This design was run with modified .lib files in place of the original ASAP7 PDK's. Gate delays, capacitances and power were changed (see the excerpt below), so these are not the results of the original ASAP7. The PDK's .lef, .gds and wire RC files are unchanged.

## src/rtl/tlb_miss_arb_pkg.sv

```systemverilog
// Shared types for the I/D TLB miss arbiter: micro-TLB entry, FSM state, walk-fault rule.
// Optional statistics counters are enabled by defining TLB_ARB_STATS_EN.
package tlb_miss_arb_pkg;

    localparam int M_WIDTH             = 32;
    localparam int LG_PG_SZ            = 12;
    localparam int PPN_W               = M_WIDTH - LG_PG_SZ;
    localparam int TLB_ARB_STALL_LIMIT = 1024;

    typedef struct packed {
        logic             valid;
        logic             r;
        logic             w;
        logic             x;
        logic [PPN_W-1:0] paddr;
    } utlb_entry_t;

    typedef enum logic [1:0] {
        IDLE,
        WALK,
        RESP
    } tlb_arb_state_t;

    // I-side needs execute permission; D-side needs read, plus write for stores.
    function automatic logic walk_fault(logic dside, logic store, logic ptw_fault,
                                        utlb_entry_t e);
        if (dside) return ptw_fault | ~e.r | (store & ~e.w);
        return ptw_fault | ~e.x;
    endfunction

    function automatic logic [31:0] sat_inc32(logic [31:0] v);
        return (v == 32'hFFFF_FFFF) ? v : v + 32'd1;
    endfunction

endpackage

```

## src/rtl/tlb_miss_arb_if.sv

```systemverilog
// Miss-side and walker-side signals of the TLB miss arbiter; master is the arbiter,
// slave is the micro-TLB miss logic plus page-table walker.
interface tlb_miss_arb_if
    import tlb_miss_arb_pkg::*;
#(
    parameter int VPN_W = M_WIDTH - LG_PG_SZ
) ();

    logic             iside_req;
    logic [VPN_W-1:0] iside_vpn;
    logic             dside_req;
    logic [VPN_W-1:0] dside_vpn;
    logic             dside_store;
    logic             flush;

    logic             ptw_req;
    logic [VPN_W-1:0] ptw_vpn;
    logic             ptw_ack;
    utlb_entry_t      ptw_entry;
    logic             ptw_fault;

    logic             iside_rsp_valid;
    logic             dside_rsp_valid;
    utlb_entry_t      tlb_rsp;
    logic             iside_fault;
    logic             dside_fault;
    logic             busy;
    logic             walk_timeout;

    modport master (
        input  iside_req, iside_vpn, dside_req, dside_vpn, dside_store, flush,
        input  ptw_ack, ptw_entry, ptw_fault,
        output ptw_req, ptw_vpn,
        output iside_rsp_valid, dside_rsp_valid, tlb_rsp, iside_fault, dside_fault,
        output busy, walk_timeout
    );

    modport slave (
        output iside_req, iside_vpn, dside_req, dside_vpn, dside_store, flush,
        output ptw_ack, ptw_entry, ptw_fault,
        input  ptw_req, ptw_vpn,
        input  iside_rsp_valid, dside_rsp_valid, tlb_rsp, iside_fault, dside_fault,
        input  busy, walk_timeout
    );

endinterface

```

## src/rtl/rr_arb2.sv

```systemverilog
// Two-way round-robin grant: bit 0 is the I-side, bit 1 the D-side.
// Purely combinational so it can be reused by other two-port arbiters.
module rr_arb2 (
    input  logic [1:0] pend_i,
    input  logic       last_dside_i,
    output logic       gnt_valid_o,
    output logic       gnt_dside_o
);

    always_comb begin
        // NOTE: every always_comb output gets a default first so no path can infer a latch.
        gnt_valid_o = |pend_i;
        gnt_dside_o = 1'b0;
        case (pend_i)
            2'b10:   gnt_dside_o = 1'b1;
            2'b11:   gnt_dside_o = ~last_dside_i;
            default: gnt_dside_o = 1'b0;
        endcase
    end

endmodule

```

## src/rtl/tlb_miss_arb.sv

```systemverilog
// Shares one page-table-walker port between I-side and D-side micro-TLB misses.
// Defining TLB_ARB_STATS_EN adds saturating walk statistics output ports.
module tlb_miss_arb
    import tlb_miss_arb_pkg::*;
#(
    parameter int VPN_W       = M_WIDTH - LG_PG_SZ,
    parameter int STALL_LIMIT = TLB_ARB_STALL_LIMIT
) (
    input  logic           clk,
    input  logic           reset_n,
    tlb_miss_arb_if.master bus
`ifdef TLB_ARB_STATS_EN
    ,
    output logic [31:0]    iside_walks,
    output logic [31:0]    dside_walks,
    output logic [31:0]    walk_cycles,
    output logic [31:0]    squashed_walks
`endif
);

    localparam int                CNT_W   = $clog2(STALL_LIMIT + 1);
    localparam logic [CNT_W-1:0]  CNT_MAX = CNT_W'(STALL_LIMIT);

    tlb_arb_state_t   state_q;
    logic             pend_i_q, pend_d_q;
    logic [VPN_W-1:0] vpn_i_q, vpn_d_q;
    logic             store_q;
    logic             last_dside_q;
    logic             gnt_dside_q, gnt_store_q;
    logic             squash_q;
    logic [CNT_W-1:0] cnt_q;
    logic             ptw_req_q;
    logic [VPN_W-1:0] ptw_vpn_q;
    logic             rsp_i_q, rsp_d_q;
    utlb_entry_t      tlb_rsp_q;
    logic             fault_i_q, fault_d_q;
    logic             busy_q, busy_d;
    logic             timeout_q;

    logic             pend_i_cur, pend_d_cur;
    logic [VPN_W-1:0] vpn_i_cur, vpn_d_cur;
    logic             store_cur;
    logic             gnt_valid, gnt_dside, grant_fire;
    logic             squash_cur, fault_cur;
    utlb_entry_t      entry_cur;

    rr_arb2 u_rr_arb2 (
        .pend_i      ({pend_d_cur, pend_i_cur}),
        .last_dside_i(last_dside_q),
        .gnt_valid_o (gnt_valid),
        .gnt_dside_o (gnt_dside)
    );

    // Same-cycle requests take part in the grant, so the walk starts the next cycle.
    always_comb begin
        pend_i_cur = pend_i_q | bus.iside_req;
        pend_d_cur = pend_d_q | bus.dside_req;
        vpn_i_cur  = bus.iside_req ? bus.iside_vpn : vpn_i_q;
        vpn_d_cur  = bus.dside_req ? bus.dside_vpn : vpn_d_q;
        store_cur  = bus.dside_req ? bus.dside_store : store_q;
        grant_fire = (state_q == IDLE) & ~bus.flush & gnt_valid;
        squash_cur = squash_q | bus.flush;
        fault_cur  = walk_fault(gnt_dside_q, gnt_store_q, bus.ptw_fault, bus.ptw_entry);
        entry_cur  = bus.ptw_entry;
        if (fault_cur) entry_cur.valid = 1'b0;
        busy_d     = (state_q == WALK) | (~bus.flush & (pend_i_cur | pend_d_cur));
    end

    always_ff @(posedge clk) begin
        if (!reset_n) begin
            state_q      <= IDLE;
            pend_i_q     <= 1'b0;
            pend_d_q     <= 1'b0;
            vpn_i_q      <= '0;
            vpn_d_q      <= '0;
            store_q      <= 1'b0;
            last_dside_q <= 1'b1;
            gnt_dside_q  <= 1'b0;
            gnt_store_q  <= 1'b0;
            squash_q     <= 1'b0;
            cnt_q        <= '0;
            ptw_req_q    <= 1'b0;
            ptw_vpn_q    <= '0;
            rsp_i_q      <= 1'b0;
            rsp_d_q      <= 1'b0;
            tlb_rsp_q    <= '0;
            fault_i_q    <= 1'b0;
            fault_d_q    <= 1'b0;
            busy_q       <= 1'b0;
            timeout_q    <= 1'b0;
        end else begin
            // NOTE: sequential state uses non-blocking assignments so later lines see old values.
            rsp_i_q   <= 1'b0;
            rsp_d_q   <= 1'b0;
            fault_i_q <= 1'b0;
            fault_d_q <= 1'b0;
            busy_q    <= busy_d;
            pend_i_q  <= pend_i_cur & ~bus.flush;
            pend_d_q  <= pend_d_cur & ~bus.flush;
            if (bus.iside_req) vpn_i_q <= bus.iside_vpn;
            if (bus.dside_req) begin
                vpn_d_q <= bus.dside_vpn;
                store_q <= bus.dside_store;
            end

            case (state_q)
                IDLE: begin
                    if (grant_fire) begin
                        state_q     <= WALK;
                        ptw_req_q   <= 1'b1;
                        ptw_vpn_q   <= gnt_dside ? vpn_d_cur : vpn_i_cur;
                        gnt_dside_q <= gnt_dside;
                        gnt_store_q <= store_cur;
                        cnt_q       <= '0;
                        if (gnt_dside) pend_d_q <= 1'b0;
                        else           pend_i_q <= 1'b0;
                        if (pend_i_cur && pend_d_cur) last_dside_q <= gnt_dside;
                    end
                end
                WALK: begin
                    if (bus.flush) squash_q <= 1'b1;
                    if (bus.ptw_ack) begin
                        state_q   <= RESP;
                        ptw_req_q <= 1'b0;
                        rsp_i_q   <= ~gnt_dside_q & ~squash_cur;
                        rsp_d_q   <= gnt_dside_q & ~squash_cur;
                        fault_i_q <= ~gnt_dside_q & fault_cur;
                        fault_d_q <= gnt_dside_q & fault_cur;
                        tlb_rsp_q <= entry_cur;
                    end else if (cnt_q != CNT_MAX) begin
                        cnt_q <= cnt_q + 1'b1;
                        if (cnt_q == CNT_MAX - 1'b1) timeout_q <= 1'b1;
                    end
                end
                RESP: begin
                    squash_q <= 1'b0;
                    state_q  <= IDLE;
                end
                default: state_q <= IDLE;
            endcase
        end
    end

    assign bus.ptw_req         = ptw_req_q;
    assign bus.ptw_vpn         = ptw_vpn_q;
    assign bus.iside_rsp_valid = rsp_i_q;
    assign bus.dside_rsp_valid = rsp_d_q;
    assign bus.tlb_rsp         = tlb_rsp_q;
    assign bus.iside_fault     = fault_i_q;
    assign bus.dside_fault     = fault_d_q;
    assign bus.busy            = busy_q;
    assign bus.walk_timeout    = timeout_q;

`ifdef TLB_ARB_STATS_EN
    logic [31:0] iside_walks_q, dside_walks_q, walk_cycles_q, squashed_walks_q;

    always_ff @(posedge clk) begin
        if (!reset_n) begin
            iside_walks_q    <= '0;
            dside_walks_q    <= '0;
            walk_cycles_q    <= '0;
            squashed_walks_q <= '0;
        end else begin
            if (grant_fire && !gnt_dside) iside_walks_q <= sat_inc32(iside_walks_q);
            if (grant_fire && gnt_dside)  dside_walks_q <= sat_inc32(dside_walks_q);
            if (state_q == WALK)          walk_cycles_q <= sat_inc32(walk_cycles_q);
            if (state_q == WALK && bus.ptw_ack && squash_cur)
                squashed_walks_q <= sat_inc32(squashed_walks_q);
        end
    end

    assign iside_walks    = iside_walks_q;
    assign dside_walks    = dside_walks_q;
    assign walk_cycles    = walk_cycles_q;
    assign squashed_walks = squashed_walks_q;
`endif

endmodule
```

## src/flat_wrapper.sv

```systemverilog
// flat-port wrapper written by rule: the top's interface ports become plain ports
module tlb_miss_arb_flat import tlb_miss_arb_pkg::*;
#(
    parameter int VPN_W       = M_WIDTH - LG_PG_SZ,
    parameter int STALL_LIMIT = TLB_ARB_STALL_LIMIT
)
  (clk, reset_n, bus_iside_req, bus_iside_vpn, bus_dside_req, bus_dside_vpn, bus_dside_store, bus_flush, bus_ptw_ack, bus_ptw_entry, bus_ptw_fault, bus_ptw_req, bus_ptw_vpn, bus_iside_rsp_valid, bus_dside_rsp_valid, bus_tlb_rsp, bus_iside_fault, bus_dside_fault, bus_busy, bus_walk_timeout);
  tlb_miss_arb_if #(.VPN_W(VPN_W)) bus_i ();
  input  logic clk;
  input  logic reset_n;
  input wire logic [$bits(bus_i.iside_req)-1:0] bus_iside_req;
  input wire logic [$bits(bus_i.iside_vpn)-1:0] bus_iside_vpn;
  input wire logic [$bits(bus_i.dside_req)-1:0] bus_dside_req;
  input wire logic [$bits(bus_i.dside_vpn)-1:0] bus_dside_vpn;
  input wire logic [$bits(bus_i.dside_store)-1:0] bus_dside_store;
  input wire logic [$bits(bus_i.flush)-1:0] bus_flush;
  input wire logic [$bits(bus_i.ptw_ack)-1:0] bus_ptw_ack;
  input wire logic [$bits(bus_i.ptw_entry)-1:0] bus_ptw_entry;
  input wire logic [$bits(bus_i.ptw_fault)-1:0] bus_ptw_fault;
  output wire logic [$bits(bus_i.ptw_req)-1:0] bus_ptw_req;
  output wire logic [$bits(bus_i.ptw_vpn)-1:0] bus_ptw_vpn;
  output wire logic [$bits(bus_i.iside_rsp_valid)-1:0] bus_iside_rsp_valid;
  output wire logic [$bits(bus_i.dside_rsp_valid)-1:0] bus_dside_rsp_valid;
  output wire logic [$bits(bus_i.tlb_rsp)-1:0] bus_tlb_rsp;
  output wire logic [$bits(bus_i.iside_fault)-1:0] bus_iside_fault;
  output wire logic [$bits(bus_i.dside_fault)-1:0] bus_dside_fault;
  output wire logic [$bits(bus_i.busy)-1:0] bus_busy;
  output wire logic [$bits(bus_i.walk_timeout)-1:0] bus_walk_timeout;
  assign bus_i.iside_req = bus_iside_req;
  assign bus_i.iside_vpn = bus_iside_vpn;
  assign bus_i.dside_req = bus_dside_req;
  assign bus_i.dside_vpn = bus_dside_vpn;
  assign bus_i.dside_store = bus_dside_store;
  assign bus_i.flush = bus_flush;
  assign bus_i.ptw_ack = bus_ptw_ack;
  assign bus_i.ptw_entry = bus_ptw_entry;
  assign bus_i.ptw_fault = bus_ptw_fault;
  assign bus_ptw_req = bus_i.ptw_req;
  assign bus_ptw_vpn = bus_i.ptw_vpn;
  assign bus_iside_rsp_valid = bus_i.iside_rsp_valid;
  assign bus_dside_rsp_valid = bus_i.dside_rsp_valid;
  assign bus_tlb_rsp = bus_i.tlb_rsp;
  assign bus_iside_fault = bus_i.iside_fault;
  assign bus_dside_fault = bus_i.dside_fault;
  assign bus_busy = bus_i.busy;
  assign bus_walk_timeout = bus_i.walk_timeout;
  tlb_miss_arb #(.VPN_W(VPN_W), .STALL_LIMIT(STALL_LIMIT)) u_core (.clk(clk), .reset_n(reset_n), .bus(bus_i));
endmodule
```

## config.mk

```make
export PLATFORM = asap7
export DESIGN_NAME = tlb_miss_arb_flat
export DESIGN_NICKNAME = d
export VERILOG_FILES = /design/src/rtl/tlb_miss_arb_pkg.sv /design/src/rtl/tlb_miss_arb_if.sv /design/src/rtl/rr_arb2.sv /design/src/rtl/tlb_miss_arb.sv /design/src/flat_wrapper.sv
export SDC_FILE = /design/constraint.sdc
export NUM_CORES = 1
export LEC_CHECK = 0
export BUFFER_PORTS_ARGS = -buffer_cell BUFx4_ASAP7_75t_R
export CAP_MARGIN = 20
export CORE_ASPECT_RATIO = 1.4
export CORE_MARGIN = 0.5
export CORE_UTILIZATION = 29
export CORNER = TC
export DETAILED_ROUTE_END_ITERATION = 10
export SYNTH_ARGS = -nofsm -noshare
export SYNTH_HDL_FRONTEND = slang
export SYNTH_HIERARCHICAL = 1
export SYNTH_MINIMUM_KEEP_SIZE = 0
export SYNTH_SLANG_ARGS = --single-unit
export TC_NLDM_LIB_FILES = /design/modified/asap7sc7p5t_AO_RVT_TT_nldm_211120.lib /design/modified/asap7sc7p5t_INVBUF_RVT_TT_nldm_220122.lib /design/modified/asap7sc7p5t_OA_RVT_TT_nldm_211120.lib /design/modified/asap7sc7p5t_SIMPLE_RVT_TT_nldm_211120.lib /design/modified/asap7sc7p5t_SEQ_RVT_TT_nldm_220123.lib
```

## constraint.sdc

```tcl
# times in ps, capacitances in fF
create_clock -name clk -period 1070 [get_ports clk]
set_input_delay 214 -clock clk [delete_from_list [all_inputs] [get_ports clk]]
set_output_delay 214 -clock clk [all_outputs]
set_load 1 [all_outputs]
```

## asap7_excerpts/config.mk

```make
# Some lines of asap7/config.mk
# The design's config.mk overrides what is set with ?=.
export DONT_USE_CELLS          = *x1p*_ASAP7* *xp*_ASAP7*
export DONT_USE_CELLS          += SDF* ICG*
export IO_PLACER_H             ?= M4
export IO_PLACER_V             ?= M5
export MIN_ROUTING_LAYER       ?= M2
export MIN_CLK_ROUTING_LAYER   ?= M4
export MAX_ROUTING_LAYER       ?= M7
```

## asap7_excerpts/tech.lef

```lef
# Some lines of asap7/lef/asap7_tech_1x_201209.lef
LAYER M2
  TYPE ROUTING ;
  DIRECTION HORIZONTAL ;
  WIDTH 0.018 ;
  PITCH 0.045 0.036 ;
END M2
LAYER M3
  TYPE ROUTING ;
  DIRECTION VERTICAL ;
  PITCH 0.036 ;
  WIDTH 0.018 ;
END M3
LAYER M4
  TYPE ROUTING ;
  DIRECTION HORIZONTAL ;
  PITCH 0.048 ;
  WIDTH 0.024 ;
END M4
LAYER M5
  TYPE ROUTING ;
  DIRECTION VERTICAL ;
  PITCH 0.048 ;
  WIDTH 0.024 ;
END M5
LAYER M6
  TYPE ROUTING ;
  DIRECTION HORIZONTAL ;
  PITCH 0.064 ;
  WIDTH 0.032 ;
END M6
LAYER M7
  TYPE ROUTING ;
  DIRECTION VERTICAL ;
  PITCH 0.064 ;
  WIDTH 0.032 ;
  TYPE ROUTING ;
  DIRECTION VERTICAL ;
END M7
# Some lines of asap7/lef/asap7sc7p5t_28_R_1x_220121a.lef
SITE asap7sc7p5t
  CLASS CORE ;
  SIZE 0.054 BY 0.270 ;
END asap7sc7p5t
```

## asap7_excerpts/setRC.tcl

```tcl
# Some lines of asap7/setRC.tcl
# kohm/um and fF/um, for estimates until the routed wires are extracted.
set_layer_rc -layer M2 -resistance 4.62311E-02 -capacitance 1.84542E-01
set_layer_rc -layer M3 -resistance 3.63251E-02 -capacitance 1.53955E-01
set_layer_rc -layer M4 -resistance 2.03083E-02 -capacitance 1.89434E-01
set_layer_rc -layer M5 -resistance 1.93005E-02 -capacitance 1.71593E-01
set_layer_rc -layer M6 -resistance 1.18619E-02 -capacitance 1.76146E-01
set_layer_rc -layer M7 -resistance 1.25311E-02 -capacitance 1.47030E-01
set_wire_rc -signal -resistance 3.23151E-02 -capacitance 1.73323E-01
set_wire_rc -clock -resistance 5.13971E-02 -capacitance 1.44549E-01
```

## asap7_excerpts/modified/cells.lib

```liberty
/* modified .lib (not the original values) */
/* An excerpt, not the whole library; the values are the modified ones that the flow read. It holds,
   for a selection of cell families, the type with the most instances after synthesis (run 1). It
   also covers part of the worst setup path after synthesis (run 1). Some of that path's arcs have
   their delay table, with only the index points near the path's slews and loads. Of an arc's
   conditions, only those that set its delay on the path are kept. Further tables are examples, with
   their first few index points only. All files have the units and conditions of the first. Other
   cells, attributes and tables are omitted. */
/* /design/modified/asap7sc7p5t_AO_RVT_TT_nldm_211120.lib (modified) */
library (asap7sc7p5t_AO_RVT_TT_nldm_211120) {
  delay_model : table_lookup;
  capacitive_load_unit (1,ff);
  leakage_power_unit : "1pW";
  time_unit : "1ps";
  voltage_unit : "1V";
  input_threshold_pct_fall : 50;
  input_threshold_pct_rise : 50;
  nom_voltage : 0.7;
  output_threshold_pct_fall : 50;
  output_threshold_pct_rise : 50;
  slew_lower_threshold_pct_fall : 10;
  slew_lower_threshold_pct_rise : 10;
  slew_upper_threshold_pct_fall : 90;
  slew_upper_threshold_pct_rise : 90;
  lu_table_template (delay_template_7x7_x1) {
    variable_1 : input_net_transition;
    variable_2 : total_output_net_capacitance;
  }
  power_lut_template (power_template_7x7_x1) {
    variable_1 : input_transition_time;
    variable_2 : total_output_net_capacitance;
  }
  cell (AO21x1_ASAP7_75t_R) {
    area : 0.08748;
    leakage_power () {
      value : 124.973;
    }
    pin (Y) {
      direction : output;
      function : "(A1 * A2) + (B)";
      internal_power () {
        related_pin : "B";
        when : "(!A1 * !A2)";
        rise_power (power_template_7x7_x1) {
          index_1 ("5, 10");
          index_2 ("0.72, 1.44, 2.88");
          values ( \
            "0.0990506, 0.103023, 0.106276", \
            "0.0949738, 0.0987223, 0.102094" \
          );
        }
      }
    }
    pin (A1) {
      direction : input;
      capacitance : 0.422579;
    }
    pin (A2) {
      direction : input;
      capacitance : 0.433215;
    }
    pin (B) {
      direction : input;
      capacitance : 0.43376;
    }
  }
  cell (AO33x2_ASAP7_75t_R) {
    area : 0.1458;
    pin (Y) {
      direction : output;
      function : "(A1 * A2 * A3) + (B1 * B2 * B3)";
      timing () {
        related_pin : "A3";
        timing_sense : positive_unate;
        timing_type : combinational;
        when : "(A1 * A2 * B1 * B2 * !B3)";
        cell_fall (delay_template_7x7_x1) {
          index_1 ("5, 10, 20");
          index_2 ("1.44, 2.88");
          values ( \
            "53.634, 59.0908", \
            "55.5092, 60.9601", \
            "58.9832, 64.441" \
          );
        }
      }
    }
    pin (A1) {
      direction : input;
      capacitance : 0.374442;
    }
    pin (A2) {
      direction : input;
      capacitance : 0.326014;
    }
    pin (A3) {
      direction : input;
      capacitance : 0.351245;
    }
    pin (B1) {
      direction : input;
      capacitance : 0.399339;
    }
    pin (B2) {
      direction : input;
      capacitance : 0.355595;
    }
    pin (B3) {
      direction : input;
      capacitance : 0.371666;
    }
  }
}
/* /design/modified/asap7sc7p5t_INVBUF_RVT_TT_nldm_220122.lib (modified) */
library (asap7sc7p5t_INVBUF_RVT_TT_nldm_211120) {
  lu_table_template (delay_template_7x7_x1) {
    variable_1 : input_net_transition;
    variable_2 : total_output_net_capacitance;
  }
  power_lut_template (power_template_7x7_x1) {
    variable_1 : input_transition_time;
    variable_2 : total_output_net_capacitance;
  }
  cell (BUFx2_ASAP7_75t_R) {
    area : 0.0729;
    leakage_power () {
      value : 111.869;
    }
    pin (Y) {
      direction : output;
      function : "A";
      internal_power () {
        related_pin : "A";
        rise_power (power_template_7x7_x1) {
          index_1 ("5, 10");
          index_2 ("1.44, 2.88");
          values ( \
            "0.172055, 0.180283", \
            "0.168447, 0.175991" \
          );
        }
      }
    }
    pin (A) {
      direction : input;
      capacitance : 0.470166;
    }
  }
  cell (BUFx3_ASAP7_75t_R) {
    area : 0.08748;
    pin (Y) {
      direction : output;
      function : "A";
      timing () {
        related_pin : "A";
        timing_sense : positive_unate;
        timing_type : combinational;
        cell_rise (delay_template_7x7_x1) {
          index_1 ("5, 10");
          index_2 ("2.88, 5.76");
          values ( \
            "16.8558, 20.8661", \
            "18.5279, 22.5357" \
          );
        }
      }
    }
    pin (A) {
      direction : input;
      capacitance : 0.554039;
    }
  }
  cell (INVx1_ASAP7_75t_R) {
    area : 0.04374;
    leakage_power () {
      value : 36.8343;
    }
    pin (Y) {
      direction : output;
      function : "!A";
      timing () {
        related_pin : "A";
        timing_sense : negative_unate;
        timing_type : combinational;
        cell_fall (delay_template_7x7_x1) {
          index_1 ("10, 20, 40");
          index_2 ("0.72, 1.44, 2.88");
          values ( \
            "11.1839, 14.7314, 21.5134", \
            "14.6538, 19.3927, 26.6825", \
            "19.2401, 25.8428, 35.6456" \
          );
        }
      }
    }
    pin (A) {
      direction : input;
      capacitance : 0.607529;
    }
  }
}
/* /design/modified/asap7sc7p5t_OA_RVT_TT_nldm_211120.lib (modified) */
library (asap7sc7p5t_OA_RVT_TT_nldm_211120) {
  lu_table_template (delay_template_7x7_x1) {
    variable_1 : input_net_transition;
    variable_2 : total_output_net_capacitance;
  }
  cell (OA211x2_ASAP7_75t_R) {
    area : 0.11664;
    leakage_power () {
      value : 141.017;
    }
    pin (Y) {
      direction : output;
      function : "(A1 * B * C) + (A2 * B * C)";
      timing () {
        related_pin : "A1";
        timing_sense : positive_unate;
        timing_type : combinational;
        cell_rise (delay_template_7x7_x1) {
          index_1 ("5, 10, 20");
          index_2 ("1.44, 2.88, 5.76");
          values ( \
            "36.7294, 42.5747, 52.334", \
            "38.6966, 44.5492, 54.297", \
            "43.0178, 48.8493, 58.5683" \
          );
        }
      }
    }
    pin (A1) {
      direction : input;
      capacitance : 0.463687;
    }
    pin (A2) {
      direction : input;
      capacitance : 0.491063;
    }
    pin (B) {
      direction : input;
      capacitance : 0.374121;
    }
    pin (C) {
      direction : input;
      capacitance : 0.384231;
    }
  }
}
/* /design/modified/asap7sc7p5t_SIMPLE_RVT_TT_nldm_211120.lib (modified) */
library (asap7sc7p5t_SIMPLE_RVT_TT_nldm_211120) {
  lu_table_template (delay_template_7x7_x1) {
    variable_1 : input_net_transition;
    variable_2 : total_output_net_capacitance;
  }
  cell (AND2x2_ASAP7_75t_R) {
    area : 0.08748;
    leakage_power () {
      value : 146.79;
    }
    pin (Y) {
      direction : output;
      function : "(A * B)";
    }
    pin (A) {
      direction : input;
      capacitance : 0.434993;
    }
    pin (B) {
      direction : input;
      capacitance : 0.47369;
    }
  }
  cell (AND3x1_ASAP7_75t_R) {
    area : 0.08748;
    pin (Y) {
      direction : output;
      function : "(A * B * C)";
      timing () {
        related_pin : "C";
        timing_sense : positive_unate;
        timing_type : combinational;
        cell_rise (delay_template_7x7_x1) {
          index_1 ("5, 10, 20");
          index_2 ("2.88, 5.76");
          values ( \
            "27.1508, 36.7124", \
            "27.9351, 37.5047", \
            "29.3332, 38.8977" \
          );
        }
      }
    }
    pin (A) {
      direction : input;
      capacitance : 0.53078;
    }
    pin (B) {
      direction : input;
      capacitance : 0.497714;
    }
    pin (C) {
      direction : input;
      capacitance : 0.497061;
    }
  }
  cell (NAND2x1_ASAP7_75t_R) {
    area : 0.08748;
    leakage_power () {
      value : 101.271;
    }
    pin (Y) {
      direction : output;
      function : "(!A) + (!B)";
      timing () {
        related_pin : "B";
        timing_sense : negative_unate;
        timing_type : combinational;
        cell_rise (delay_template_7x7_x1) {
          index_1 ("5, 10, 20");
          index_2 ("1.44, 2.88, 5.76");
          values ( \
            "9.76021, 14.7425, 24.5012", \
            "11.1933, 16.186, 26.0034", \
            "14.2629, 19.2538, 29.0278" \
          );
        }
      }
    }
    pin (A) {
      direction : input;
      capacitance : 0.742637;
    }
    pin (B) {
      direction : input;
      capacitance : 0.742748;
    }
  }
  cell (NOR2x1_ASAP7_75t_R) {
    area : 0.08748;
    leakage_power () {
      value : 65.6502;
    }
    pin (Y) {
      direction : output;
      function : "(!A * !B)";
      timing () {
        related_pin : "A";
        timing_sense : negative_unate;
        timing_type : combinational;
        cell_rise (delay_template_7x7_x1) {
          index_1 ("5, 10");
          index_2 ("0.72, 1.44, 2.88");
          values ( \
            "8.45149, 11.0064, 16.0395", \
            "9.82071, 12.3957, 17.455" \
          );
        }
      }
    }
    pin (A) {
      direction : input;
      capacitance : 0.811102;
    }
    pin (B) {
      direction : input;
      capacitance : 0.823916;
    }
  }
  cell (OR2x2_ASAP7_75t_R) {
    area : 0.08748;
    leakage_power () {
      value : 141.175;
    }
    pin (Y) {
      direction : output;
      function : "(A) + (B)";
    }
    pin (A) {
      direction : input;
      capacitance : 0.435777;
    }
    pin (B) {
      direction : input;
      capacitance : 0.447857;
    }
  }
  cell (OR2x4_ASAP7_75t_R) {
    area : 0.11664;
    pin (Y) {
      direction : output;
      function : "(A) + (B)";
      timing () {
        related_pin : "B";
        timing_sense : positive_unate;
        timing_type : combinational;
        cell_rise (delay_template_7x7_x1) {
          index_1 ("20, 40, 80");
          index_2 ("2.88, 5.76");
          values ( \
            "25.4048, 28.7013", \
            "31.1326, 34.3856", \
            "39.8821, 43.3283" \
          );
        }
      }
    }
    pin (A) {
      direction : input;
      capacitance : 0.434663;
    }
    pin (B) {
      direction : input;
      capacitance : 0.44716;
    }
  }
  cell (XNOR2x2_ASAP7_75t_R) {
    area : 0.16038;
    leakage_power () {
      value : 274.383;
    }
    pin (Y) {
      direction : output;
      function : "(A * B) + (!A * !B)";
      timing () {
        related_pin : "A";
        timing_sense : positive_unate;
        timing_type : combinational;
        when : "B";
        cell_rise (delay_template_7x7_x1) {
          index_1 ("5, 10");
          index_2 ("1.44, 2.88");
          values ( \
            "22.3441, 26.115", \
            "23.5222, 27.2926" \
          );
        }
      }
    }
    pin (A) {
      direction : input;
      capacitance : 0.904569;
    }
    pin (B) {
      direction : input;
      capacitance : 0.874524;
    }
  }
}
/* /design/modified/asap7sc7p5t_SEQ_RVT_TT_nldm_220123.lib (modified) */
library (asap7sc7p5t_SEQ_RVT_TT_nldm_220123) {
  lu_table_template (delay_template_7x7) {
    variable_1 : input_net_transition;
    variable_2 : total_output_net_capacitance;
  }
  power_lut_template (passive_power_template_7x1) {
    variable_1 : input_transition_time;
  }
  cell (DFFHQNx1_ASAP7_75t_R) {
    area : 0.2916;
    leakage_power () {
      value : 209.061;
    }
    pin (QN) {
      direction : output;
      function : "IQN";
      timing () {
        related_pin : "CLK";
        timing_sense : non_unate;
        timing_type : rising_edge;
        cell_rise (delay_template_7x7) {
          index_1 ("5, 10");
          index_2 ("0.72, 1.44");
          values ( \
            "37.0396, 40.8892", \
            "38.4029, 42.2569" \
          );
        }
      }
    }
    pin (CLK) {
      direction : input;
      capacitance : 0.460494;
      internal_power () {
        when : "(!D * !QN)";
        fall_power (passive_power_template_7x1) {
          index_1 ("5, 10");
          values ( \
            "0.372994, 0.370763" \
          );
        }
      }
    }
    pin (D) {
      direction : input;
      capacitance : 0.542057;
    }
    ff (IQN,IQNN) {
      clocked_on : "CLK";
      next_state : "!D";
    }
  }
}
```

# results with the modified .lib
### Word level (Yosys, flattened, before mapping)

Cells that the tools add are included.
W data, S select, Z words.

* bits of input ports: 72
* word-level logic and storage cells: 103
* bits in registers: 111
* output and inout bits: 51

* $add $sub $neg: 1
* reductions and logical operators: 14
* bitwise logic cells: 26
* equal/unequal tests: 11
* multiplexer cells: 27

Operators by type and width (count)
* $mux W20: 3
* $mux W11: 3
* $pmux W11 S2: 1
* $mux W1: 14
* $add A11 B1 Y11 const B: 1
* $eq A11 B10 Y1 const B: 1
* $ne A11 B11 Y1 const B: 1
* $and A1 B1 Y1: 10
* $reduce_and A3 Y1: 3
* $ne A2 B2 Y1 const B: 4
* $not A1 Y1: 8
* $or A1 B1 Y1: 8
* $reduce_and A2 Y1: 4
* $reduce_and A4 Y1: 2
* $eq A2 B2 Y1 const B: 3
* $pmux W1 S2: 3
* $mux W2: 2
* $pmux W2 S2: 1
* $reduce_bool A2 Y1: 2
* $eq A2 B1 Y1 const B: 1
* $logic_not A2 Y1: 1
* $ne A2 B1 Y1 const B: 1
* $reduce_or A2 Y1: 1
* $logic_and A1 B1 Y1: 1

### Logic depth before layout (Yosys ltp)

Gate-level depths: netlist (run 1).

* depth in word-level cells: 6
* mapped depth: 12

### By module

Netlist (run 1), hierarchy kept.

Modules (own cells, without submodules)
* tlb_miss_arb: instances 1, area each 74.052 µm², seq. area each 32.368 µm², cells an instance 604
* rr_arb2: instances 1, area each 0.292 µm², seq. area each 0.000 µm², cells an instance 3

### Least setup slack after synthesis (run 1)

No wires, ideal clock.

* path kind: input to register
* start point: in bus_dside_req
* end point: reg u_core.cnt_q[8]
* stages: 12
* path slack: 551.8 ps
* arrival: 514.3 ps
* setup time: 4.0 ps
* path buffers: 4
* path through: BUFx3 > BUFx2 > INVx1 > NAND2x1 > OR2x4 > AND3x1 > NAND2x1 > AO22x2 > BUFx6f > AO21x1 > AO33x2 > BUFx3

* cells in the longest elaborated chain, start to end: 5

RTL lines
* start: declaration: RTL line flat_wrapper.sv:13 `input wire logic [$bits(bus_i.dside_req)-1:0] bus_dside_req;`
* $or A1 B1 Y1: RTL line tlb_miss_arb.sv:57 `pend_d_cur = pend_d_q | bus.dside_req;`
* named net u_core.pend_d_cur: RTL line tlb_miss_arb.sv:40 `logic pend_i_cur, pend_d_cur;`
* $reduce_or A2 Y1: RTL line rr_arb2.sv:12 `gnt_valid_o = |pend_i;`
* named net u_core.gnt_valid: RTL line tlb_miss_arb.sv:43 `logic gnt_valid, gnt_dside, grant_fire;`
* $and A1 B1 Y1: RTL line tlb_miss_arb.sv:61 `grant_fire = (state_q == IDLE) & ~bus.flush & gnt_valid;`
* $ne A2 B1 Y1 (no source line)
* $reduce_and A4 Y1 (no source line)
* end signal: assignment: RTL line tlb_miss_arb.sv:131 `cnt_q <= cnt_q + 1'b1;`
* end: declaration: RTL line tlb_miss_arb.sv:31 `logic [CNT_W-1:0] cnt_q;`

The timed path passes the listed nets, and every way through them passes these cells.
A chain may end at the register's enable or synchronous reset.

### Worst setup path in the final report (run 1)

* start point: in bus_iside_req
* end point: reg u_core.cnt_q[8]

* cells in the longest elaborated chain, start to end: 5

RTL lines
* start: declaration: RTL line flat_wrapper.sv:11 `input wire logic [$bits(bus_i.iside_req)-1:0] bus_iside_req;`
* $or A1 B1 Y1: RTL line tlb_miss_arb.sv:56 `pend_i_cur = pend_i_q | bus.iside_req;`
* named net u_core.pend_i_cur: RTL line tlb_miss_arb.sv:40
* $reduce_or A2 Y1: RTL line rr_arb2.sv:12
* named net u_core.gnt_valid: RTL line tlb_miss_arb.sv:43
* $and A1 B1 Y1: RTL line tlb_miss_arb.sv:61
* $ne A2 B1 Y1 (no source line)
* $reduce_and A4 Y1 (no source line)

The timed path passes the listed nets, and every way through them passes these cells.

### Use of the excerpt's cells after synthesis (run 1)

Instances and area
* DFFHQNx1: count 111, area 32.368 µm²
* AO21x1: count 86, area 7.523 µm²
* BUFx2: count 82, area 5.978 µm²
* INVx1: count 68, area 2.974 µm²
* AND2x2: count 64, area 5.599 µm²
* OA211x2: count 50, area 5.832 µm²
* NOR2x1: count 45, area 3.937 µm²
* OR2x2: count 25, area 2.187 µm²
* NAND2x1: count 10, area 0.875 µm²
* AND3x1: count 6, area 0.525 µm²
* BUFx3: count 4, area 0.350 µm²
* XNOR2x2: count 1, area 0.160 µm²
* AO33x2: count 1, area 0.146 µm²
* OR2x4: count 1, area 0.117 µm²
* other types (14): count 53, area 5.774 µm²
* total: count 607, area 74.343 µm²

### Slew, load and delay along the worst setup path after synthesis (run 1)

No wires, ideal clock.

* path kind: input to register
* arrival at the input port: 214.0 ps

Arc by arc
* BUFx3: timing arc A -> Y, transitions rise -> rise, input transition 0.0 ps, fanout 7, load 4.44 fF, arc delay 17.4 ps
* BUFx2: timing arc A -> Y, transitions rise -> rise, input transition 16.4 ps, fanout 10, load 5.21 fF, arc delay 27.8 ps
* INVx1: timing arc A -> Y, transitions rise -> fall, input transition 25.3 ps, fanout 1, load 0.74 fF, arc delay 16.0 ps
* NAND2x1: timing arc B -> Y, transitions fall -> rise, input transition 16.8 ps, fanout 5, load 3.41 fF, arc delay 20.1 ps
* OR2x4: timing arc B -> Y, transitions rise -> rise, input transition 31.5 ps, fanout 1, load 0.50 fF, arc delay 26.0 ps
* AND3x1: timing arc C -> Y, transitions rise -> rise, input transition 7.9 ps, fanout 6, load 2.98 fF, arc delay 27.9 ps
* NAND2x1: timing arc B -> Y, transitions rise -> fall, input transition 26.0 ps, fanout 3, load 1.81 fF, arc delay 13.2 ps
* AO22x2: timing arc A2 -> Y, transitions fall -> fall, input transition 18.3 ps, fanout 1, load 1.06 fF, arc delay 36.4 ps
* BUFx6f: timing arc A -> Y, transitions fall -> fall, input transition 13.3 ps, fanout 6, load 4.61 fF, arc delay 19.2 ps
* AO21x1: timing arc B -> Y, transitions fall -> fall, input transition 9.5 ps, fanout 1, load 0.35 fF, arc delay 26.1 ps
* AO33x2: timing arc A3 -> Y, transitions fall -> fall, input transition 9.7 ps, fanout 1, load 0.55 fF, arc delay 52.0 ps
* BUFx3: timing arc A -> Y, transitions fall -> fall, input transition 16.0 ps, fanout 1, load 0.54 fF, arc delay 18.2 ps

* arrival: 514.3 ps
* data required time: 1066.0 ps
* path slack: 551.8 ps

# results with the modified .lib
==> summary.txt, run 1 <==
Finish
  • Antenna cells: 0
  • Layout area overhead: 16.5%
  • Final #Nets: 726
  • # fillers: ~1200
  • Register Area: 32.4 um^2
  • Multi-input gate area in the final layout: 32.4 um^2
  • Share of cells above drive strength 1: 44.2%

Pwr
  • Leak Pwr: ~70 nW
  • VDD IR max: roughly 600 uV
  • PwrDens: 2300 nW/um^2

Timing
  • WHS: between 40 and 50 ps
  • Max Freq: around 1600 MHz
  • Worst Skew: 5.28 ps
  • # setup viols final: 0
  • Min cycle time layout: approximately 620 ps
  • Final worst-path cycle share: 58.3%
  • Slew Limit Fails: 0
  • Final setup TNS: 0 ps
  • RSZ-0062 raised after global routing: no
  • Final Hold Fails: 0
  • Least-Margin Pin Slew: 187 ps
  • Max-slew headroom: 41.6%

Synth
  • Simple-Gate Fraction of Synth Area: approximately 21%
  • Largest family of logic cells by synthesized area: compound AO/OA/AOI/OAI gates
  • Fraction of registers with async set or reset after synthesis: 0%
  • Compound-cell area share of the yosys netlist: 21.9%
  • Post-Syn Area: around 74 um^2
  • Sequential cell area fraction in the yosys report: 43.5%
  • Post-synthesis adder-cell area fraction: 0%
  • Post-Syn Nets: 679
  • Ys flop type: DFFHQNx1
  • XOR/XNOR Fraction of Synth Area: 0.216%
  • Post-synthesis register bit count: roughly 110
  • Post-synthesis cell type count: 28
  • Synthesized instance count: ~600
  • Syn_area_per_cell: 0.122 um^2
  • Synth warnings: 34

Placed design
  • IO Port Bufs: between 100 and 150
  • Detailed placement HPWL: 1.01 mm
  • GPL Wtd Cong: between 0.5 and 0.6

Critical path
  • CP Data Arrival Time: 682 ps
  • CP max FO: 41
  • CP endpoint kind: flip-flop
  • Required @ worst endpoint: 1128 ps
  • Worst setup SP type: input pin
  • Critical path class: in -> reg

Die
  • Die Y-Extent: 19.9 um
  • I/O Pins: 123
  • # rows: 70
  • Die width: roughly 15 um
  • Die area: 290 um^2
  • Initial Util: 29.3%
  • Core Region: 254 um^2

Clock tree
  • CTS Buffer Depth: 2
  • CTS HTree Levels: 3
  • TritonCTS buffer count: 9
  • Root Driver: BUFx4
  • CTS tree: built
  • CTS clk-pin slew, worst paths: between 30 and 40 ps
  • Later-pin clock latency in the skew report: 64 ps
  • # hold bufs at CTS: 0
  • CTS sink cnt: 111
  • Setup repair bufs after CTS: 0
  • Cts repair resizes: 0

Outcome
  • Outcome: complete, no violations

Drt
  • 1st-iter DRT viols: 102
  • Routed via count: 4816
  • Number of detailed-route iterations in the first pass: 3
  • Post-route ant nets: 0
  • DRC viols: 0
  • Routed len/inst: ~1.8 um
  • Final WL: approximately 1.5 mm
  • Vias per cell: 6.03

Flow run
  • Number of max-cap violations: 0

Min path
  • Type of the worst min-delay path: reg -> reg

Global route
  • Largest net degree at the start of global routing: 97
  • GRT Total Usage: 6.27%
  • GR Overflow Total: 0
  • First-pass GRT wire length: 2.30 mm
  • Vias in the first global route: about 4700
[flip-flops by register name, summed over array words and instances, names as in the netlist]
signal,cells
u_core/bus.tlb_rsp,24
u_core/bus.ptw_vpn,20
u_core/vpn_d_q,20
u_core/vpn_i_q,20
u_core/cnt_q,11
u_core/state_q,2
u_core/bus.busy,1
u_core/bus.dside_fault,1
u_core/bus.dside_rsp_valid,1
u_core/bus.iside_fault,1
u_core/bus.iside_rsp_valid,1
u_core/bus.ptw_req,1
u_core/bus.walk_timeout,1
u_core/gnt_dside_q,1
u_core/gnt_store_q,1
u_core/last_dside_q,1
u_core/pend_d_q,1
u_core/pend_i_q,1
u_core/squash_q,1
u_core/store_q,1
[worst paths after layout]
check	to	startpoint	slack (ps)	cells after the start
max reg2reg	u_core/cnt_q[8]$_SDFFE_PN0P_	u_core/pend_d_q$_SDFF_PN0_	638	7
max	u_core/cnt_q[8]$_SDFFE_PN0P_	bus_iside_req	446	9
min reg2reg	u_core/bus.iside_rsp_valid$_SDFF_PN0_	u_core/squash_q$_SDFFE_PN0P_	43	1
min	u_core/bus.iside_rsp_valid$_SDFF_PN0_	u_core/squash_q$_SDFFE_PN0P_	43	1
[through the flow]
| stage | instance area, um^2 | setup WS, ps | total power, mW | cells | utilization, % |
|---|---|---|---|---|---|
| finish | 86.6 | 446 | 0.199 | 799 | 34.1 |
| global route | 86.6 | 423 | 0.207 | 799 | 34.1 |
| CTS | 86.6 | 447 | 0.201 | 799 | 34.1 |
| detailed placement | 84.5 | 379 | 0.139 | 783 | 33.2 |
| global placement | 84.5 | 386 | 0.139 | 783 | 33.2 |
| floorplan | 74.3 | 552 | 0.127 | 607 | - |
[cell families (layout without fill, tap and decap cells)]
| logic type | after synthesis | after routing |
|---|---|---|
| XOR/XNOR | 1 | 1 |
| AND/OR/NAND/NOR | 178 | 178 |
| AO/OA/AOI/OAI | 160 | 160 |
| flip-flops | 111 | 111 |
| buffers and inverters | 157 | 209 |
[cell usage after synthesis (2+ instances only)]
| master | number | area [um^2] |
|---|---|---|
| DFFHQNx1 | 111 | 32.4 |
| AO21x1 | 86 | 7.52 |
| BUFx2 | 82 | 5.98 |
| INVx1 | 68 | 2.97 |
| AND2x2 | 64 | 5.60 |
| OA211x2 | 50 | 5.83 |
| NOR2x1 | 45 | 3.94 |
| OR2x2 | 25 | 2.19 |
| OR3x1 | 11 | 0.962 |
| NAND2x1 | 10 | 0.875 |
| AND4x1 | 9 | 0.919 |
| OAI21x1 | 7 | 0.816 |
| AND3x1 | 6 | 0.525 |
| AOI21x1 | 6 | 0.700 |
| OA21x2 | 6 | 0.612 |
| BUFx3 | 4 | 0.350 |
| OR5x1 | 3 | 0.350 |
| AOI22x1 | 2 | 0.292 |
| INVx2 | 2 | 0.117 |
| OR4x1 | 2 | 0.204 |
[critical path, cell delays in order]
cell and delay [ps]:
BUFx4 44, INVx1 26, NAND2x1 24, OR2x4 27
AND3x1 66, NAND2x1 83, AO22x2 89, AO21x1 40
AO33x2 53
[layer usage]
layer	track usage (%)	vias to the layer above	wire length, um	part of all wire (%)
M7	0	-	0	0
M6	0	0	0	0
M5	2.22	0	52	3.6
M4	1.41	75	78	5.4
M3	12.8	209	722	50
M2	14.0	2502	601	41
M1	-	2030	-	-
[cell type report]
class | count | share of cell area, %
multi-input combinational | 339 | 37.4
timing repair buffer | 123 | 14.5
inverter | 70 | 3.57
clock buffer | 10 | 1.20
tap | 140 | 4.72
clock inverter | 6 | 1.21
sequential | 111 | 37.4
[power breakdown]
part	switching (mW)	internal, mW	leakage (nW)	total (mW)
sequential	0.00257	0.0853	22.6	0.0879
clock	0.0442	0.0199	1.55	0.0641
combinational	0.0205	0.0263	47.8	0.0469
[layout by cell type, fill, tap and decap left out, types with 2 or more instances in the layout]
| cell type | n |
|---|---|
| DFFHQNx1 | 111 |
| INVx5 | 2 |
| AOI21x1 | 6 |
| AND4x1 | 9 |
| AND3x1 | 6 |
| OR2x2 | 25 |
| AO21x1 | 86 |
| OA21x2 | 6 |
| BUFx4 | 131 |
| OR4x1 | 2 |
| INVx2 | 3 |
| AND2x2 | 64 |
| NAND2x1 | 10 |
| OAI21x1 | 7 |
| AOI22x1 | 2 |
| NOR2x1 | 45 |
| OR3x1 | 11 |
| OA211x2 | 50 |
| OR5x1 | 3 |
| INVx1 | 68 |
(Power assumes the default switching activity.)
==> run 2, diff against run 1 <==
==> constraint.sdc (replaced) <==
# times in ps, capacitances in fF
create_clock -name clk -period 580 [get_ports clk]
set_input_delay 116 -clock clk [delete_from_list [all_inputs] [get_ports clk]]
set_output_delay 116 -clock clk [all_outputs]
set_load 1 [all_outputs]
# results with the modified .lib
==> run 2 against run 1 <==
Compared with the run above:
- routed wire length about the same
- count of clock-buffer cells in the layout decreased by 1
- worst setup slack lost 250 ps
- critical path depth stayed put
- sequential share of layout area shrank 0.088 points
- clock power rose by 70%
- global-route usage barely moved
- largest power group unchanged
- sequential power rose by 84%
- design area grew 0.24%
==> summary.txt, run 2 (synthesis gave the netlist of run 1 again) <==
Critical path
  • Most used cell, CP: NAND2x1
  • CP Data Arrival Time: 441 ps
  • Worst setup SP type: input pin
  • Max incr delay on CP: slightly below 60 ps
  • Required @ worst endpoint: approximately 640 ps
  • Critical-path cell list: BUFx4, INVx1, NAND2x1, OR2x4, AND3x1, NAND2x1, AO22x2, AO21x1, AO33x2
  • CP endpoint kind: flip-flop
  • Reg2reg start: u_core/pend_d_q$_SDFF_PN0_
  • Crit-path slowest cell: AO22x2
  • Setup crit start: bus_iside_req
  • Critical path class: in -> reg
  • CP max FO: 41

Finish
  • Number of flip-flops in the largest register: 24
  • # fillers: 1242
  • Layout area overhead: 16.7%
  • Most frequent cells in the layout: BUFx4, DFFHQNx1, AO21x1
  • Antenna cells: 0
  • Final #Nets: 730
  • Share of cells above drive strength 1: around 44%
  • Commonest non-fill, non-tap cell in the layout: BUFx4

Flow run
  • Number of max-cap violations: 0

Global route
  • GRT Total Usage: 6.24%
  • Vias in the first global route: 4671
  • Largest net degree at the start of global routing: ~70
  • GR Overflow Total: 0
  • First-pass GRT wire length: 2.28 mm

Timing
  • Final Hold Fails: 0
  • # setup viols final: 0
  • Least-Margin Pin Slew: 180 ps
  • Max-slew headroom: 43.6%
  • RSZ-0062 raised after global routing: no
  • Fin worst setup slack: 196 ps
  • Final setup TNS: 0 ps
  • Final worst-path cycle share: 66.3%
  • Worst Skew: 5.00 ps
  • Slew Limit Fails: 0
  • Max Freq: 2600 MHz
  • Min cycle time layout: 384 ps

Pwr
  • Sw Share: 33.3%
  • Leak Pwr: roughly 70 nW
  • Int Power: 0.239 mW
  • Comb pwr share: 24.3%
  • VDD IR max: around 1100 uV
  • PwrDens: just over 4000 nW/um^2
  • Psw: 0.119 mW
  • Sequential share of power: between 40% and 50%
  • Clock power frac: 30.5%

Clock tree
  • CTS clk-pin slew, worst paths: 30 ps
  • Setup repair bufs after CTS: 0
  • CTS Buffer Depth: 2
  • Cts repair resizes: 0
  • # hold bufs at CTS: 0
  • CTS HTree Levels: 3
  • Later-pin clock latency in the skew report: 64 ps
  • TritonCTS buffer count: 9
  • Root Driver: BUFx4
  • CTS tree: built
  • CTS sink cnt: ~110

Placed design
  • GPL Wtd Cong: between 0.5 and 0.6
  • Detailed placement HPWL: around 1000 um
  • IO Port Bufs: 122
  • Pre-CTS setup slack: between 100 and 150 ps

Die
  • Core Region: 254 um^2
  • Die Y-Extent: approximately 20 um
  • # rows: 70
  • Die area: 290 um^2
  • I/O Pins: ~120
  • Die width: around 15 um
  • Initial Util: about 30%

Drt
  • WL M2: around 600 um
  • Number of detailed-route iterations in the first pass: 4
  • Routed via count: slightly below 5000
  • Final WL: 1.46 mm
  • Routed len/inst: about 1.8 um
  • M3 routed WL: 702 um
  • Vias per cell: 6.03
  • Top routing layer used: M5
  • DRC viols: 0
  • Routed M4 length: 101 um
  • 1st-iter DRT viols: 81
  • Post-route ant nets: 0

Min path
  • Type of the worst min-delay path: reg -> reg
  • Hold Startpoint: u_core/squash_q$_SDFFE_PN0P_

Outcome
  • Outcome: complete, no violations
run 2: cell count changes in the layout (fill, tap and decap cells not counted):
cell    change
BUFx3       +3
BUFx4f      -1
BUFx6f      +1
INVx2       +1
INVx3       +1
INVx5       -1
INVx6       -1
run 2: final timing paths:
kind                                           endpoint  slack (ps)  depth (start not counted)
setup / recovery           u_core/cnt_q[8]$_SDFFE_PN0P_         196                          9
hold / removal    u_core/bus.iside_rsp_valid$_SDFF_PN0_          44                          1
setup reg to reg    u_core/bus.ptw_vpn[16]$_SDFFE_PN0P_         294                          6
hold reg to reg   u_core/bus.iside_rsp_valid$_SDFF_PN0_          44                          1
run 2: worst max-delay path, delay by kind of cell:
| family | cells | cell delay, ps |
|---|---|---|
| simple gates | 4 | 83 |
| compound gates | 3 | 153 |
| buf+inv | 2 | 69 |
run 2: per-stage QoR:
stage / total power, mW / cells / hold slack (ps) / utilization, % / area (um^2)
2_1_floorplan: 0.233 / 607 / 42.4 / - / 74.3
4_1_cts: 0.363 / 802 / 45.0 / 34.1 / 86.8
5_1_grt: 0.374 / 802 / 47.7 / 34.1 / 86.8
3_5_place_dp: 0.257 / 787 / 45.7 / 33.4 / 84.9
6_report: 0.359 / 802 / 44.3 / 34.1 / 86.8
3_3_place_gp: 0.256 / 787 / 45.0 / 33.4 / 84.9
run 2: layout make-up:
type / instances / area, um^2 / area share [%]
clock inverter: 6 / 0.962 / 1.11
sequential: 111 / 32.4 / 37.3
clock buffer: 9 / 0.919 / 1.06
multi-input combinational: 339 / 32.4 / 37.3
timing repair buffer: 127 / 12.9 / 14.9
tap: 140 / 4.08 / 4.70
inverter: 70 / 3.09 / 3.56
run 2: metal layers:
layer  vias up  track usage (%)
M3         225             12.4
M7           -                0
M6           0                0
M4          75             1.96
M1        2037                -
M2        2502             13.8
M5           0             2.20
run 2: power groups by stage:
stage               clock [mW]  combinational (mW)  sequential, mW
global placement             0              0.0878           0.169
floorplan                    0              0.0654           0.168
finish                   0.109              0.0873           0.162
detailed placement           0              0.0881           0.169
CTS                      0.112              0.0886           0.162
global route             0.118              0.0930           0.163
